$ cat src/rtl/pipeline_pkg.sv
// Shared definitions for the pipeline control slice.
//   state_t    : hazard-controller FSM states (RUN, DRAIN, HALTED)
//   REG_ADDR_W : default register-file address width
//   REG_ZERO   : hard-wired zero register, never a real hazard source
package pipeline_pkg;

  typedef enum logic [1:0] {
    RUN,
    DRAIN,
    HALTED
  } state_t;

  localparam int unsigned REG_ADDR_W = 5;
  localparam logic [REG_ADDR_W-1:0] REG_ZERO = '0;

endpackage

$ cat src/rtl/pipeline_hazard_ctrl_if.sv
// Bus between the pipeline datapath and the hazard controller.
//   Hazard inputs : ifid_rs, ifid_rt, idex_rd, idex_mem_read, ex_branch_taken,
//                   mem_busy, halt_req, resume
//   Control output: *_nen_write (1 = hold), ifid_flush, idex_flush, halted,
//                   stall_count
//   master : datapath side (drives hazard inputs)
//   slave  : controller side (drives control outputs)
interface pipeline_hazard_ctrl_if
  import pipeline_pkg::*;
#(
  parameter int unsigned reg_addr_w = REG_ADDR_W,
  parameter int unsigned cnt_w      = 16
);

  logic [reg_addr_w-1:0] ifid_rs;
  logic [reg_addr_w-1:0] ifid_rt;
  logic [reg_addr_w-1:0] idex_rd;
  logic                  idex_mem_read;
  logic                  ex_branch_taken;
  logic                  mem_busy;
  logic                  halt_req;
  logic                  resume;

  logic                  pc_nen_write;
  logic                  ifid_nen_write;
  logic                  idex_nen_write;
  logic                  exmem_nen_write;
  logic                  memwb_nen_write;
  logic                  ifid_flush;
  logic                  idex_flush;
  logic                  halted;
  logic [cnt_w-1:0]      stall_count;

  modport master (
    output ifid_rs, ifid_rt, idex_rd, idex_mem_read, ex_branch_taken,
           mem_busy, halt_req, resume,
    input  pc_nen_write, ifid_nen_write, idex_nen_write, exmem_nen_write,
           memwb_nen_write, ifid_flush, idex_flush, halted, stall_count
  );

  modport slave (
    input  ifid_rs, ifid_rt, idex_rd, idex_mem_read, ex_branch_taken,
           mem_busy, halt_req, resume,
    output pc_nen_write, ifid_nen_write, idex_nen_write, exmem_nen_write,
           memwb_nen_write, ifid_flush, idex_flush, halted, stall_count
  );

endinterface

$ cat src/rtl/hazard_detect.sv
// Combinational load-use hazard compare.
//   rs, rt   : source registers of the instruction in ID
//   rd       : destination of the instruction in EX
//   mem_read : EX instruction is a load
//   load_use : ID needs the load result that is not yet available
module hazard_detect
  import pipeline_pkg::*;
#(
  parameter int unsigned reg_addr_w = REG_ADDR_W
) (
  input  logic [reg_addr_w-1:0] rs,
  input  logic [reg_addr_w-1:0] rt,
  input  logic [reg_addr_w-1:0] rd,
  input  logic                  mem_read,
  output logic                  load_use
);

  assign load_use = mem_read && (rd != reg_addr_w'(REG_ZERO)) &&
                    ((rd == rs) || (rd == rt));

endmodule

$ cat src/rtl/pipeline_hazard_ctrl.sv
// Central stall/flush controller for the 5-stage pipeline.
//   clk   : rising-edge clock
//   reset : asynchronous, active-low
//   hz    : hazard inputs in, register write enables / flushes / halted /
//           saturating stall counter out (see pipeline_hazard_ctrl_if)
// Outputs are combinational so hazards are answered in the same cycle.
module pipeline_hazard_ctrl
  import pipeline_pkg::*;
#(
  parameter int unsigned reg_addr_w   = REG_ADDR_W,
  parameter int unsigned cnt_w        = 16,
  parameter int unsigned drain_cycles = 4
) (
  input logic                   clk,
  input logic                   reset,
  pipeline_hazard_ctrl_if.slave hz
);

  localparam int unsigned DCNT_W = $clog2(drain_cycles + 1);
  localparam logic [DCNT_W-1:0] DCNT_LAST = DCNT_W'(drain_cycles - 1);

  state_t            state, state_next;
  logic [DCNT_W-1:0] dcnt, dcnt_next;
  logic [cnt_w-1:0]  stall_q;
  logic              load_use;
  logic              stall_inc;

  logic pc_nen, ifid_nen, idex_nen, exmem_nen, memwb_nen;
  logic ifid_fl, idex_fl;

  hazard_detect #(
    .reg_addr_w(reg_addr_w)
  ) u_hazard_detect (
    .rs       (hz.ifid_rs),
    .rt       (hz.ifid_rt),
    .rd       (hz.idex_rd),
    .mem_read (hz.idex_mem_read),
    .load_use (load_use)
  );

  always_ff @(posedge clk or negedge reset) begin
    if (!reset) begin
      state <= RUN;
      dcnt  <= '0;
    end else begin
      state <= state_next;
      dcnt  <= dcnt_next;
    end
  end

  always_comb begin
    state_next = state;
    dcnt_next  = dcnt;
    pc_nen     = 1'b0;
    ifid_nen   = 1'b0;
    idex_nen   = 1'b0;
    exmem_nen  = 1'b0;
    memwb_nen  = 1'b0;
    ifid_fl    = 1'b0;
    idex_fl    = 1'b0;

    if (state == HALTED || hz.mem_busy) begin
      pc_nen    = 1'b1;
      ifid_nen  = 1'b1;
      idex_nen  = 1'b1;
      exmem_nen = 1'b1;
      memwb_nen = 1'b1;
    end else if (hz.ex_branch_taken) begin
      // PC stays writable even in DRAIN so the target is kept for resume.
      ifid_fl = 1'b1;
      idex_fl = 1'b1;
    end else begin
      if (load_use) begin
        pc_nen   = 1'b1;
        ifid_nen = 1'b1;
        idex_fl  = 1'b1;
      end
      // While draining, fetch is blocked on top of any load-use bubble.
      if (state == DRAIN) begin
        pc_nen  = 1'b1;
        ifid_fl = 1'b1;
      end
    end

    case (state)
      RUN: begin
        if (hz.halt_req && !hz.mem_busy) begin
          state_next = DRAIN;
          dcnt_next  = '0;
        end
      end
      DRAIN: begin
        if (!hz.mem_busy && !load_use) begin
          dcnt_next = dcnt + 1'b1;
          if (dcnt == DCNT_LAST) state_next = HALTED;
        end
      end
      HALTED: begin
        if (hz.resume) state_next = RUN;
      end
      default: state_next = RUN;
    endcase
  end

  assign stall_inc = (state != HALTED) &&
                     (hz.mem_busy || (load_use && !hz.ex_branch_taken));

  always_ff @(posedge clk or negedge reset) begin
    if (!reset) begin
      stall_q <= '0;
    end else if (stall_inc && (stall_q != '1)) begin
      stall_q <= stall_q + 1'b1;
    end
  end

  assign hz.pc_nen_write    = pc_nen;
  assign hz.ifid_nen_write  = ifid_nen;
  assign hz.idex_nen_write  = idex_nen;
  assign hz.exmem_nen_write = exmem_nen;
  assign hz.memwb_nen_write = memwb_nen;
  assign hz.ifid_flush      = ifid_fl;
  assign hz.idex_flush      = idex_fl;
  assign hz.halted          = (state == HALTED);
  assign hz.stall_count     = stall_q;

endmodule

$ cat src/flat_wrapper.sv
// flat-port wrapper written by rule: the top's interface ports become plain ports
module pipeline_hazard_ctrl_flat import pipeline_pkg::*;
#(
  parameter int unsigned reg_addr_w   = REG_ADDR_W,
  parameter int unsigned cnt_w        = 16,
  parameter int unsigned drain_cycles = 4
)
  (clk, reset, hz_ifid_rs, hz_ifid_rt, hz_idex_rd, hz_idex_mem_read, hz_ex_branch_taken, hz_mem_busy, hz_halt_req, hz_resume, hz_pc_nen_write, hz_ifid_nen_write, hz_idex_nen_write, hz_exmem_nen_write, hz_memwb_nen_write, hz_ifid_flush, hz_idex_flush, hz_halted, hz_stall_count);
  pipeline_hazard_ctrl_if #(.reg_addr_w(reg_addr_w), .cnt_w(cnt_w)) hz_i ();
  input logic clk;
  input logic reset;
  input wire logic [$bits(hz_i.ifid_rs)-1:0] hz_ifid_rs;
  input wire logic [$bits(hz_i.ifid_rt)-1:0] hz_ifid_rt;
  input wire logic [$bits(hz_i.idex_rd)-1:0] hz_idex_rd;
  input wire logic [$bits(hz_i.idex_mem_read)-1:0] hz_idex_mem_read;
  input wire logic [$bits(hz_i.ex_branch_taken)-1:0] hz_ex_branch_taken;
  input wire logic [$bits(hz_i.mem_busy)-1:0] hz_mem_busy;
  input wire logic [$bits(hz_i.halt_req)-1:0] hz_halt_req;
  input wire logic [$bits(hz_i.resume)-1:0] hz_resume;
  output wire logic [$bits(hz_i.pc_nen_write)-1:0] hz_pc_nen_write;
  output wire logic [$bits(hz_i.ifid_nen_write)-1:0] hz_ifid_nen_write;
  output wire logic [$bits(hz_i.idex_nen_write)-1:0] hz_idex_nen_write;
  output wire logic [$bits(hz_i.exmem_nen_write)-1:0] hz_exmem_nen_write;
  output wire logic [$bits(hz_i.memwb_nen_write)-1:0] hz_memwb_nen_write;
  output wire logic [$bits(hz_i.ifid_flush)-1:0] hz_ifid_flush;
  output wire logic [$bits(hz_i.idex_flush)-1:0] hz_idex_flush;
  output wire logic [$bits(hz_i.halted)-1:0] hz_halted;
  output wire logic [$bits(hz_i.stall_count)-1:0] hz_stall_count;
  assign hz_i.ifid_rs = hz_ifid_rs;
  assign hz_i.ifid_rt = hz_ifid_rt;
  assign hz_i.idex_rd = hz_idex_rd;
  assign hz_i.idex_mem_read = hz_idex_mem_read;
  assign hz_i.ex_branch_taken = hz_ex_branch_taken;
  assign hz_i.mem_busy = hz_mem_busy;
  assign hz_i.halt_req = hz_halt_req;
  assign hz_i.resume = hz_resume;
  assign hz_pc_nen_write = hz_i.pc_nen_write;
  assign hz_ifid_nen_write = hz_i.ifid_nen_write;
  assign hz_idex_nen_write = hz_i.idex_nen_write;
  assign hz_exmem_nen_write = hz_i.exmem_nen_write;
  assign hz_memwb_nen_write = hz_i.memwb_nen_write;
  assign hz_ifid_flush = hz_i.ifid_flush;
  assign hz_idex_flush = hz_i.idex_flush;
  assign hz_halted = hz_i.halted;
  assign hz_stall_count = hz_i.stall_count;
  pipeline_hazard_ctrl #(.reg_addr_w(reg_addr_w), .cnt_w(cnt_w), .drain_cycles(drain_cycles)) u_core (.clk(clk), .reset(reset), .hz(hz_i));
endmodule
$ cat config.mk
export PLATFORM = ihp-sg13g2
export DESIGN_NAME = pipeline_hazard_ctrl_flat
export DESIGN_NICKNAME = d
export VERILOG_FILES = /design/src/rtl/pipeline_pkg.sv /design/src/rtl/pipeline_hazard_ctrl_if.sv /design/src/rtl/hazard_detect.sv /design/src/rtl/pipeline_hazard_ctrl.sv /design/src/flat_wrapper.sv
export SDC_FILE = /design/constraint.sdc
export NUM_CORES = 1
export LEC_CHECK = 0
export BUFFER_PORTS_ARGS = -buffer_cell sg13g2_buf_2
export CORE_MARGIN = 25
export CORE_UTILIZATION = 51
export CTS_CLUSTER_SIZE = 8
export DETAILED_ROUTE_END_ITERATION = 10
export HOLD_SLACK_MARGIN = 0.02
export MAX_ROUTING_LAYER = Metal4
export PLACE_DENSITY = 0.8
export SLEW_MARGIN = 20
export SYNTH_ARGS = -nofsm -noshare
export SYNTH_HDL_FRONTEND = slang
export SYNTH_SLANG_ARGS = --single-unit
$ cat constraint.sdc
create_clock -name clk -period 1.5 [get_ports clk]
set_clock_uncertainty 0.05 [all_clocks]
set_input_delay 0.225 -clock clk [delete_from_list [all_inputs] [get_ports clk]]
set_output_delay 0.225 -clock clk [all_outputs]
set_load 0.005 [all_outputs]
==> results of run 1 <==
[layout make-up]
class	instances	area [um2]
Clock buffer	5	45.4
Clock inverter	3	16.3
Timing Repair Buffer	54	474
Fill cell	227	1470
Sequential cell	21	1030
Multi-Input combinational cell	106	1140
Inverter	9	49.0
[cells in the mapped netlist (3+ instances only)]
| master | count | area, um2 |
|---|---|---|
| o21ai_1 | 14 | 127 |
| inv_1 | 9 | 49.0 |
| nand2_1 | 13 | 94.3 |
| dfrbpq_1 | 21 | 1030 |
| xor2_1 | 11 | 160 |
| and2_1 | 3 | 27.2 |
| nand2b_1 | 3 | 27.2 |
| nand3_1 | 7 | 63.5 |
| nand4_1 | 9 | 98.0 |
| nor3_1 | 4 | 36.3 |
| a21oi_1 | 7 | 63.5 |
| xnor2_1 | 11 | 160 |
| buf_1 | 3 | 21.8 |
| or4_1 | 3 | 43.5 |
| nor2_1 | 6 | 43.5 |
[worst max-delay path, stage by stage]
cell and delay [ns]:
buf_2 0.07, or4_1 0.22, o21ai_1 0.18, or2_2 0.18
a21oi_1 0.07, nand2b_1 0.08, buf_2 0.09
[power breakdown]
part	switching [uW]	total, uW	internal (uW)
Combinational	180	367	187
Sequential	99.4	1040	944
Clock	125	198	72.6
[routing by layer]
layer / GRT usage, % / vias to the layer above
Metal5: - / -
Metal4: 0.101 / 0
Metal3: 6.68 / 32
Metal2: 14.5 / 506
Metal1: - / 616
[flip-flops by register name (all words and copies together), names as in the netlist]
register               count
u_core.hz.stall_count     16
u_core.dcnt                3
u_core.state               2
[cells in the final DEF (no fill, tap or decap), drive strengths merged, types with 3 or more instances in the layout]
cell,n
nand2b,3
nand3,7
inv,12
nor2,6
nor3,4
o21ai,14
nand2,13
and2,3
a21oi,7
xnor2,11
or4,3
dfrbpq,21
buf,59
nand4,9
xor2,11
[kinds of logic (layout without fill, tap and decap cells)]
kind of cell / after synthesis / after routing / synth area share (%)
compound gates: 23 / 23 / 9.45
xor+xnor: 22 / 22 / 14.1
buf+inv: 14 / 71 / 4.57
flops: 21 / 21 / 45.4
mux: 2 / 2 / 1.60
simple gates: 59 / 59 / 24.8
[how the worst min path moves through the flow]
stage | from | end | slack, ns | cells after the start
after global placement | u_core.hz.stall_count[7]$_DFFE_PN0P_ | u_core.hz.stall_count[7]$_DFFE_PN0P_ | 0.23 | 1
after global routing | hz_resume | u_core.state[1]$_DFFE_PN0P_ | 0.16 | 3
after CTS | hz_resume | u_core.state[1]$_DFFE_PN0P_ | 0.15 | 3
after detailed placement | u_core.hz.stall_count[7]$_DFFE_PN0P_ | u_core.hz.stall_count[7]$_DFFE_PN0P_ | 0.24 | 1
after floorplan | u_core.state[1]$_DFFE_PN0P_ | u_core.state[0]$_DFFE_PN0P_ | 0.21 | 1
final | hz_resume | u_core.state[1]$_DFFE_PN0P_ | 0.17 | 3
[per-stage QoR]
| stage | area, um2 | setup slack (ns) | util (%) | hold WS [ns] | total power, uW |
|---|---|---|---|---|---|
| 2_1_floorplan | 2260 | 0.173 | - | 0.210 | 1250 |
| 3_3_place_gp | 2680 | 0.0838 | 63.5 | 0.233 | 1410 |
| 3_5_place_dp | 2680 | 0.00811 | 63.5 | 0.236 | 1430 |
| 4_1_cts | 2750 | 0.0641 | 65.0 | 0.154 | 1620 |
| 5_1_grt | 2760 | 0.00605 | 65.2 | 0.162 | 1700 |
| 6_report | 2760 | 0.104 | 65.2 | 0.165 | 1610 |
[repair_timing]
action / CTS / global route
gates resized for setup: 0 / 1
setup endpoints to repair: 0 / 8
hold buffers: 0 / 0
==> results.toml, run 1 <==
[status]
status = "complete, no violations"

[clocking]
cts_tree = "built"
h-tree-depth = 2
clock_sinks = 21
path_clk_slew_ns = 0.07
root_buffer = "buf_2"
cts_setup_buffers = 0
clk_latency_ns = 0.21
cts_buffer_depth = 2
cts_made_buffers = 5

[grt]
grt_pass1_vias = 1172
grt_max_degree = 9
grt_pass1_wl_um = 7740
antenna_found_initial = 0
grt-ovfl-total = 0
track_usage_pct = 7.07

[setup_path]
startpoint = "hz_idex_rd[0]"
rrSetupSlack_ns = 0.14
worstReg2RegStart = "u_core.hz.stall_count[1]$_DFFE_PN0P_"
critPathKind = "primary input to output pin"
ff2ff_path_depth = 7
rr_endpoint = "u_core.hz.stall_count[2]$_DFFE_PN0P_"
arrival_ns = 1.12
cp-start-kind = "primary input"
worstPathMaxFanout = 6
cp-endpoint = "hz_pc_nen_write"
endpoint_kind = "output pin"
required_ns = 1.22

[cells_and_area]
n_antenna_cell = 0
drive_gt1_share_pct = 26.8
final_nets = 219
syn_to_final_growth_pct = 21.7
instances_no_fill = 198

[routing]
drc_errors = 0
wl_metal4_um = 206
ant_nets = 0
top_layer = "Metal4"
metal3_length_um = 1730
routed_wl_um = 4870
drt_iter0_markers = 110
vias = 1154
dr.pass1.iters = 4
viasPerCell = 5.83
wirelength_metal2_um = 2930
route.detailed.wl_per_inst_um = 24.6

[floorplan]
dieArea_um2 = 13600
initial_utilization_pct = 53.6
taps = 0
fp.dieW_um = 117
num_io_pins = 46
fp-row-count = 17
die_h_um = 117
core_um2 = 4230

[logic_synthesis]
ys_seq_area_share_pct = 45.4
ys.flop_type = "dfrbpq_1"
netlist_instances = 141
synth_warnings = 1
ys_ff_latch = 21
synth_nets = 163
netlist_area_um2 = 2260
synth.distinct_cells = 28
synth_area_per_cell_um2 = 16.1

[sta]
drv_fanout = 0
period_share_pct = 93.1
slew_headroom_pct = 89.2
hold_viol = 0
tightest_slew_ns = 0.270
rsz0062_at_grt = "no"
setup_tns_ns = 0
post-route-min-period_ns = 1.40
slew_violations = 0
setup_viol = 0
fmax_mhz = 716

[placement]
io_buffers = 45
numPlacedInstances = 190
dp_hpwl_um = 4090
gp_congestion = 0.598

[power_and_ir_drop]
p_per_area_nw_per_um2 = 584
total_leakage_power_uw = 0.105
ir_drop_uv = 6950

[min_path]
hp-class = "primary input to flop"

[job]
maxCapViolCount = 0
No activity file was read; power rests on OpenSTA's default activity.
==> inputs of run 2 (changes only) <==
Settings changed: CELL_PAD_IN_SITES_DETAIL_PLACEMENT set to 1, CELL_PAD_IN_SITES_GLOBAL_PLACEMENT set to 2, CORE_MARGIN 25 to 20, CORE_UTILIZATION 51 to 32, MAX_ROUTING_LAYER Metal4 to unset, PLACE_DENSITY 0.8 to unset, PLACE_DENSITY_LB_ADDON set to 0.1.
==> results.toml, run 2 (synthesis results as in run 1) <==
[power_and_ir_drop]
clockPowerShare_pct = 15.7
p_sw_share_pct = 24.8
seq_power_share_pct = 60.9
power.switching_uw = 419
total_leakage_power_uw = 0.232
cellInternalPower_uw = 1270
ir_drop_uv = 12800
power_frac_comb_pct = 23.4
p_per_area_nw_per_um2 = 600

[floorplan]
initial_utilization_pct = 34.2
num_io_pins = 46
dieArea_um2 = 15400
fp.dieW_um = 124
fp-row-count = 21
taps = 0
die_h_um = 124
core_um2 = 6630

[cells_and_area]
multi_input_comb_area_um2 = 1140
layout_commonest_cell = "buf_2"
final_nets = 224
drive_gt1_share_pct = 26.6
syn_to_final_growth_pct = 24.6
instances_no_fill = 203
largest_register_ffs = 16
n_antenna_cell = 0
seq_area_um2 = 1030
n_fill_cell = 486
layout_common_cells = "46 x buf_2, 21 x dfrbpq_1, 14 x o21ai_1, 13 x nand2_1, 13 x buf_1"

[clocking]
clock_sinks = 21
clk_latency_ns = 0.19
cts_tree = "built"
cts_hold_buf = 0
cts_made_buffers = 5
cts_buffer_depth = 2
h-tree-depth = 2
root_buffer = "buf_4"
path_clk_slew_ns = 0.05

[routing]
ant_nets = 0
drt_iter0_markers = 53
routed_wl_um = 5160
dr.pass1.iters = 4
viasPerCell = 5.58
drc_errors = 0
vias = 1133
route.detailed.wl_per_inst_um = 25.4

[placement]
numPlacedInstances = 194
gp_congestion = 0.544
dp_hpwl_um = 4200
io_buffers = 45

[setup_path]
required_ns = 1.22
critPathKind = "primary input to output pin"
endpoint_kind = "output pin"
arrival_ns = 1.14
worstPathMaxFanout = 5
cp-start-kind = "primary input"

[sta]
setup_tns_ns = 0
slew_headroom_pct = 89.5
period_share_pct = 94.2
fmax_mhz = 707
post-route-min-period_ns = 1.41
tightest_slew_ns = 0.263
hold_viol = 0
drv_fanout = 0
slew_violations = 0
setup_viol = 0

[grt]
antenna_found_initial = 0
grt_pass1_vias = 1260
grt_max_degree = 9
grt-ovfl-total = 0
track_usage_pct = 4.65
grt_pass1_wl_um = 7950

[status]
status = "complete, no violations"

[min_path]
hp-class = "primary input to flop"

[job]
maxCapViolCount = 0
-- run 2: cell types whose count changed in the layout (fill, tap and decap cells not counted) --
| cell | before | now |
|---|---|---|
| buf_2 | 50 | 46 |
| buf_1 | 9 | 13 |
| buf_4 | 0 | 5 |
-- run 2: metrics by stage --
step                setup slack (ns)  hold slack, ns  cell area, um2  total power, uW  util, %
detailed placement            0.0385           0.232            2710             1440     40.9
finish                        0.0864           0.163            2820             1690     42.6
floorplan                      0.173           0.210            2260             1250        -
CTS                           0.0384           0.159            2800             1710     42.3
global placement              0.0658           0.240            2710             1430     40.9
global route               -0.000841           0.169            2820             1790     42.6
-- run 2: layer usage --
metal   vias up  wire length (um)  global-route usage (%)
Metal4        0                27                       0
Metal1      626                 -                       -
Metal3        6              2200                    7.33
Metal5        -                 0                       0
Metal2      501              2930                    11.8
-- run 2: repair_timing --
action / CTS / global route
setup buffers: 0 / 1
endpoints found under the hold margin: 0 / 0
setup endpoints to repair: 0 / 8
resized for setup: 0 / 2
-- run 2: path summary, 6_finish.rpt --
check / from / endpoint / slack [ns] / cells after the start
max: hz_idex_rd[3] / hz_pc_nen_write / 0.09 / 8
min reg2reg: u_core.state[1]$_DFFE_PN0P_ / u_core.state[0]$_DFFE_PN0P_ / 0.24 / 1
min in group asynchronous: reset / u_core.hz.stall_count[8]$_DFFE_PN0P_ / 0.22 / 1
min: hz_resume / u_core.state[1]$_DFFE_PN0P_ / 0.16 / 3
max reg2reg: u_core.hz.stall_count[2]$_DFFE_PN0P_ / u_core.hz.stall_count[3]$_DFFE_PN0P_ / 0.17 / 7
max in group asynchronous: reset / u_core.hz.stall_count[13]$_DFFE_PN0P_ / 0.86 / 2
-- run 2: power groups by stage --
stage / Sequential (uW) / Clock, uW / Combinational (uW)
after floorplan: 1050 / 0 / 200
after global placement: 1030 / 0 / 393
after detailed placement: 1040 / 0 / 399
after CTS: 1030 / 276 / 404
after global routing: 1040 / 294 / 448
final: 1030 / 266 / 396
-- run 2: worst max-delay path, cell delays in order --
cell	delay, ns
buf_2	0.08
or4_1	0.20
o21ai_1	0.15
buf_2	0.14
or2_2	0.11
a21oi_1	0.06
nand2b_1	0.08
buf_2	0.09
-- run 2: area by class of cell --
class / instances / share of cell area [%]
multi-input cells: 106 / 40.5
flip-flops and latches: 21 / 36.5
repair buffers: 59 / 18.1
clock buffers: 5 / 2.57
inverters: 9 / 1.74
clock inverters: 3 / 0.579
==> inputs of run 3 (changes only) <==
Settings changed: ABC_AREA set to 1, CORE_UTILIZATION 32 to 31.
==> results.toml, run 3 <==
[min_path]
holdPathStages = 3
min_to = "u_core.state[1]$_DFFE_PN0P_"
hold_start = "hz_resume"
hp-class = "primary input to flop"

[sta]
fin_ws_ns = -0.0481
slew_headroom_pct = 90.8
slew_violations = 0
fin_hold_ws_ns = 0.193
tightest_slew_ns = 0.230
hold_viol = 0
setup_viol = 14
rsz0062_at_grt = "yes"
drv_fanout = 0
post-route-min-period_ns = 1.55
fmax_mhz = 646
period_share_pct = 103

[clocking]
clk_latency_ns = 0.20
clock_sinks = 21
path_clk_slew_ns = 0.04
h-tree-depth = 2
root_buffer = "buf_4"
cts_tree = "built"
cts_hold_buf = 0
cts_made_buffers = 5
cts_buffer_depth = 2

[logic_synthesis]
yosysTopAreaCell = "dfrbpq_1"
netlist_area_um2 = 2440
netlist_instances = 177
ys_top_cells_by_area = "dfrbpq_1 42%, nand2_1 13%, nand3_1 7.1%"
ys_ff_latch = 21
ys.flop_type = "dfrbpq_1"
synth_warnings = 1
synth.distinct_cells = 21
yosysTopAreaCellShare_pct = 42.2
synth.cells.most_frequent = "43 x nand2_1, 21 x dfrbpq_1, 19 x inv_1, 19 x nand3_1, 14 x nor2_1"
yosysMostFrequentCell = "nand2_1"
synth_area_per_cell_um2 = 13.8
ys_seq_area_share_pct = 42.2
synth_nets = 199

[grt]
antenna_found_initial = 0
grt_pass1_vias = 1551
grt-ovfl-total = 0
track_usage_pct = 5.46
grt_pass1_wl_um = 9880
grt_max_degree = 9

[routing]
viasPerCell = 5.09
routed_wl_um = 6350
ant_nets = 0
wl_metal4_um = 55
wirelength_metal2_um = 3920
drt_iter0_markers = 47
metal3_length_um = 2370
dr.pass1.iters = 4
vias = 1405
top_layer = "Metal4"
drc_errors = 0
route.detailed.wl_per_inst_um = 23.0

[setup_path]
endpoint_kind = "flop"
critPathKind = "flop to flop"
arrival_ns = 1.58
cp_cell_sequence = "nand2_2, nor3_2, nand4_1, buf_2, nor3_2, nand3_1, nor3_2, nand3_1, buf_4, buf_8, nand3_1, nand2_1"
crit_slowest_cell = "dfrbpq_2"
cp-start-kind = "flop"
ff2ff_path_depth = 12
max_stage_delay_ns = 0.19
worstReg2RegStart = "u_core.hz.stall_count[0]$_DFFE_PN0P_"
rrSetupSlack_ns = -0.05
required_ns = 1.53
rr_endpoint = "u_core.hz.stall_count[1]$_DFFE_PN0P_"
worstPathMaxFanout = 5

[power_and_ir_drop]
finalPower_uw = 1870
p_per_area_nw_per_um2 = 558
total_leakage_power_uw = 0.236
ir_drop_uv = 3450

[cells_and_area]
layout_common_cells = "50 x buf_2, 42 x buf_1, 41 x nand2_1, 20 x inv_1, 19 x nand3_1"
syn_to_final_growth_pct = 37.4
n_fill_cell = 560
final_nets = 297
instances_no_fill = 276
n_antenna_cell = 0
largest_register_ffs = 16
seq_area_um2 = 1030
layout_commonest_cell = "buf_2"
multi_input_comb_area_um2 = 1250
drive_gt1_share_pct = 28.3
fin_util_pct = 45.6

[floorplan]
fp.dieW_um = 129
dieArea_um2 = 16600
die_h_um = 129
fp-row-count = 22
core_um2 = 7340
initial_utilization_pct = 33.2
num_io_pins = 46
taps = 0

[placement]
io_buffers = 45
pre_cts_ws_ns = -0.0564
numPlacedInstances = 238
gp_congestion = 0.476
dp_hpwl_um = 4840

[status]
violations = "negative setup slack"
status = "finished, violations left"

[job]
maxCapViolCount = 0
-- run 3: critical path, delay by kind of cell (launching register included) --
family / cells / cell delay [ns]
buffers and inverters: 3 / 0.32
AND/OR/NAND/NOR: 9 / 0.87
flip-flops: 1 / 0.19
-- run 3: how the worst max path moves through the flow --
stage	cells after the start	from	slack, ns	to
4_1_cts	12	u_core.hz.stall_count[0]$_DFFE_PN0P_	-0.009	u_core.hz.stall_count[11]$_DFFE_PN0P_
3_5_place_dp	13	hz_idex_rd[2]	-0.06	u_core.hz.stall_count[14]$_DFFE_PN0P_
5_1_grt	12	u_core.hz.stall_count[1]$_DFFE_PN0P_	-0.18	u_core.hz.stall_count[1]$_DFFE_PN0P_
6_report	12	u_core.hz.stall_count[0]$_DFFE_PN0P_	-0.05	u_core.hz.stall_count[1]$_DFFE_PN0P_
2_1_floorplan	12	u_core.hz.stall_count[0]$_DFFE_PN0P_	-0.14	u_core.hz.stall_count[4]$_DFFE_PN0P_
3_3_place_gp	12	hz_idex_rd[2]	-0.02	u_core.hz.stall_count[2]$_DFFE_PN0P_
-- run 3: layer usage --
layer	global-route usage, %	vias up
Metal1	-	776
Metal2	15.0	619
Metal3	7.76	10
Metal4	0	0
Metal5	0	-
-- run 3: cell families after synthesis --
logic type,Yosys count,synth area share [%]
flops,21,42.2
buf+inv,25,7.29
xor+xnor,18,10.7
mux,1,0.744
simple gates,96,33.0
compound gates,16,6.10
-- run 3: area by class of cell --
cell class                 instances  area share [%]
clock buffer                       5            2.17
clock inverter                     3           0.487
inverter                          19            3.19
multi-input combinational        131            37.4
sequential                        21            30.9
timing repair buffer              97            25.9
-- run 3: metrics by stage --
stage	TNS, ns	cell area [um2]
after global placement	-0.0294	2970
after detailed placement	-0.253	2970
after floorplan	-1.56	2450
after CTS	-0.0211	3280
final	-0.364	3350
after global routing	-2.42	3350
-- run 3: power by group --
part | internal, uW | switching [uW] | total [uW]
registers | 943 | 54.7 | 998
logic | 283 | 326 | 609
clock network | 129 | 135 | 264
-- run 3: repair_timing --
action,in CTS,in global routing
gates resized for setup,7,8
setup endpoints to repair,15,16
pin swaps,1,19
setup buffers,27,7
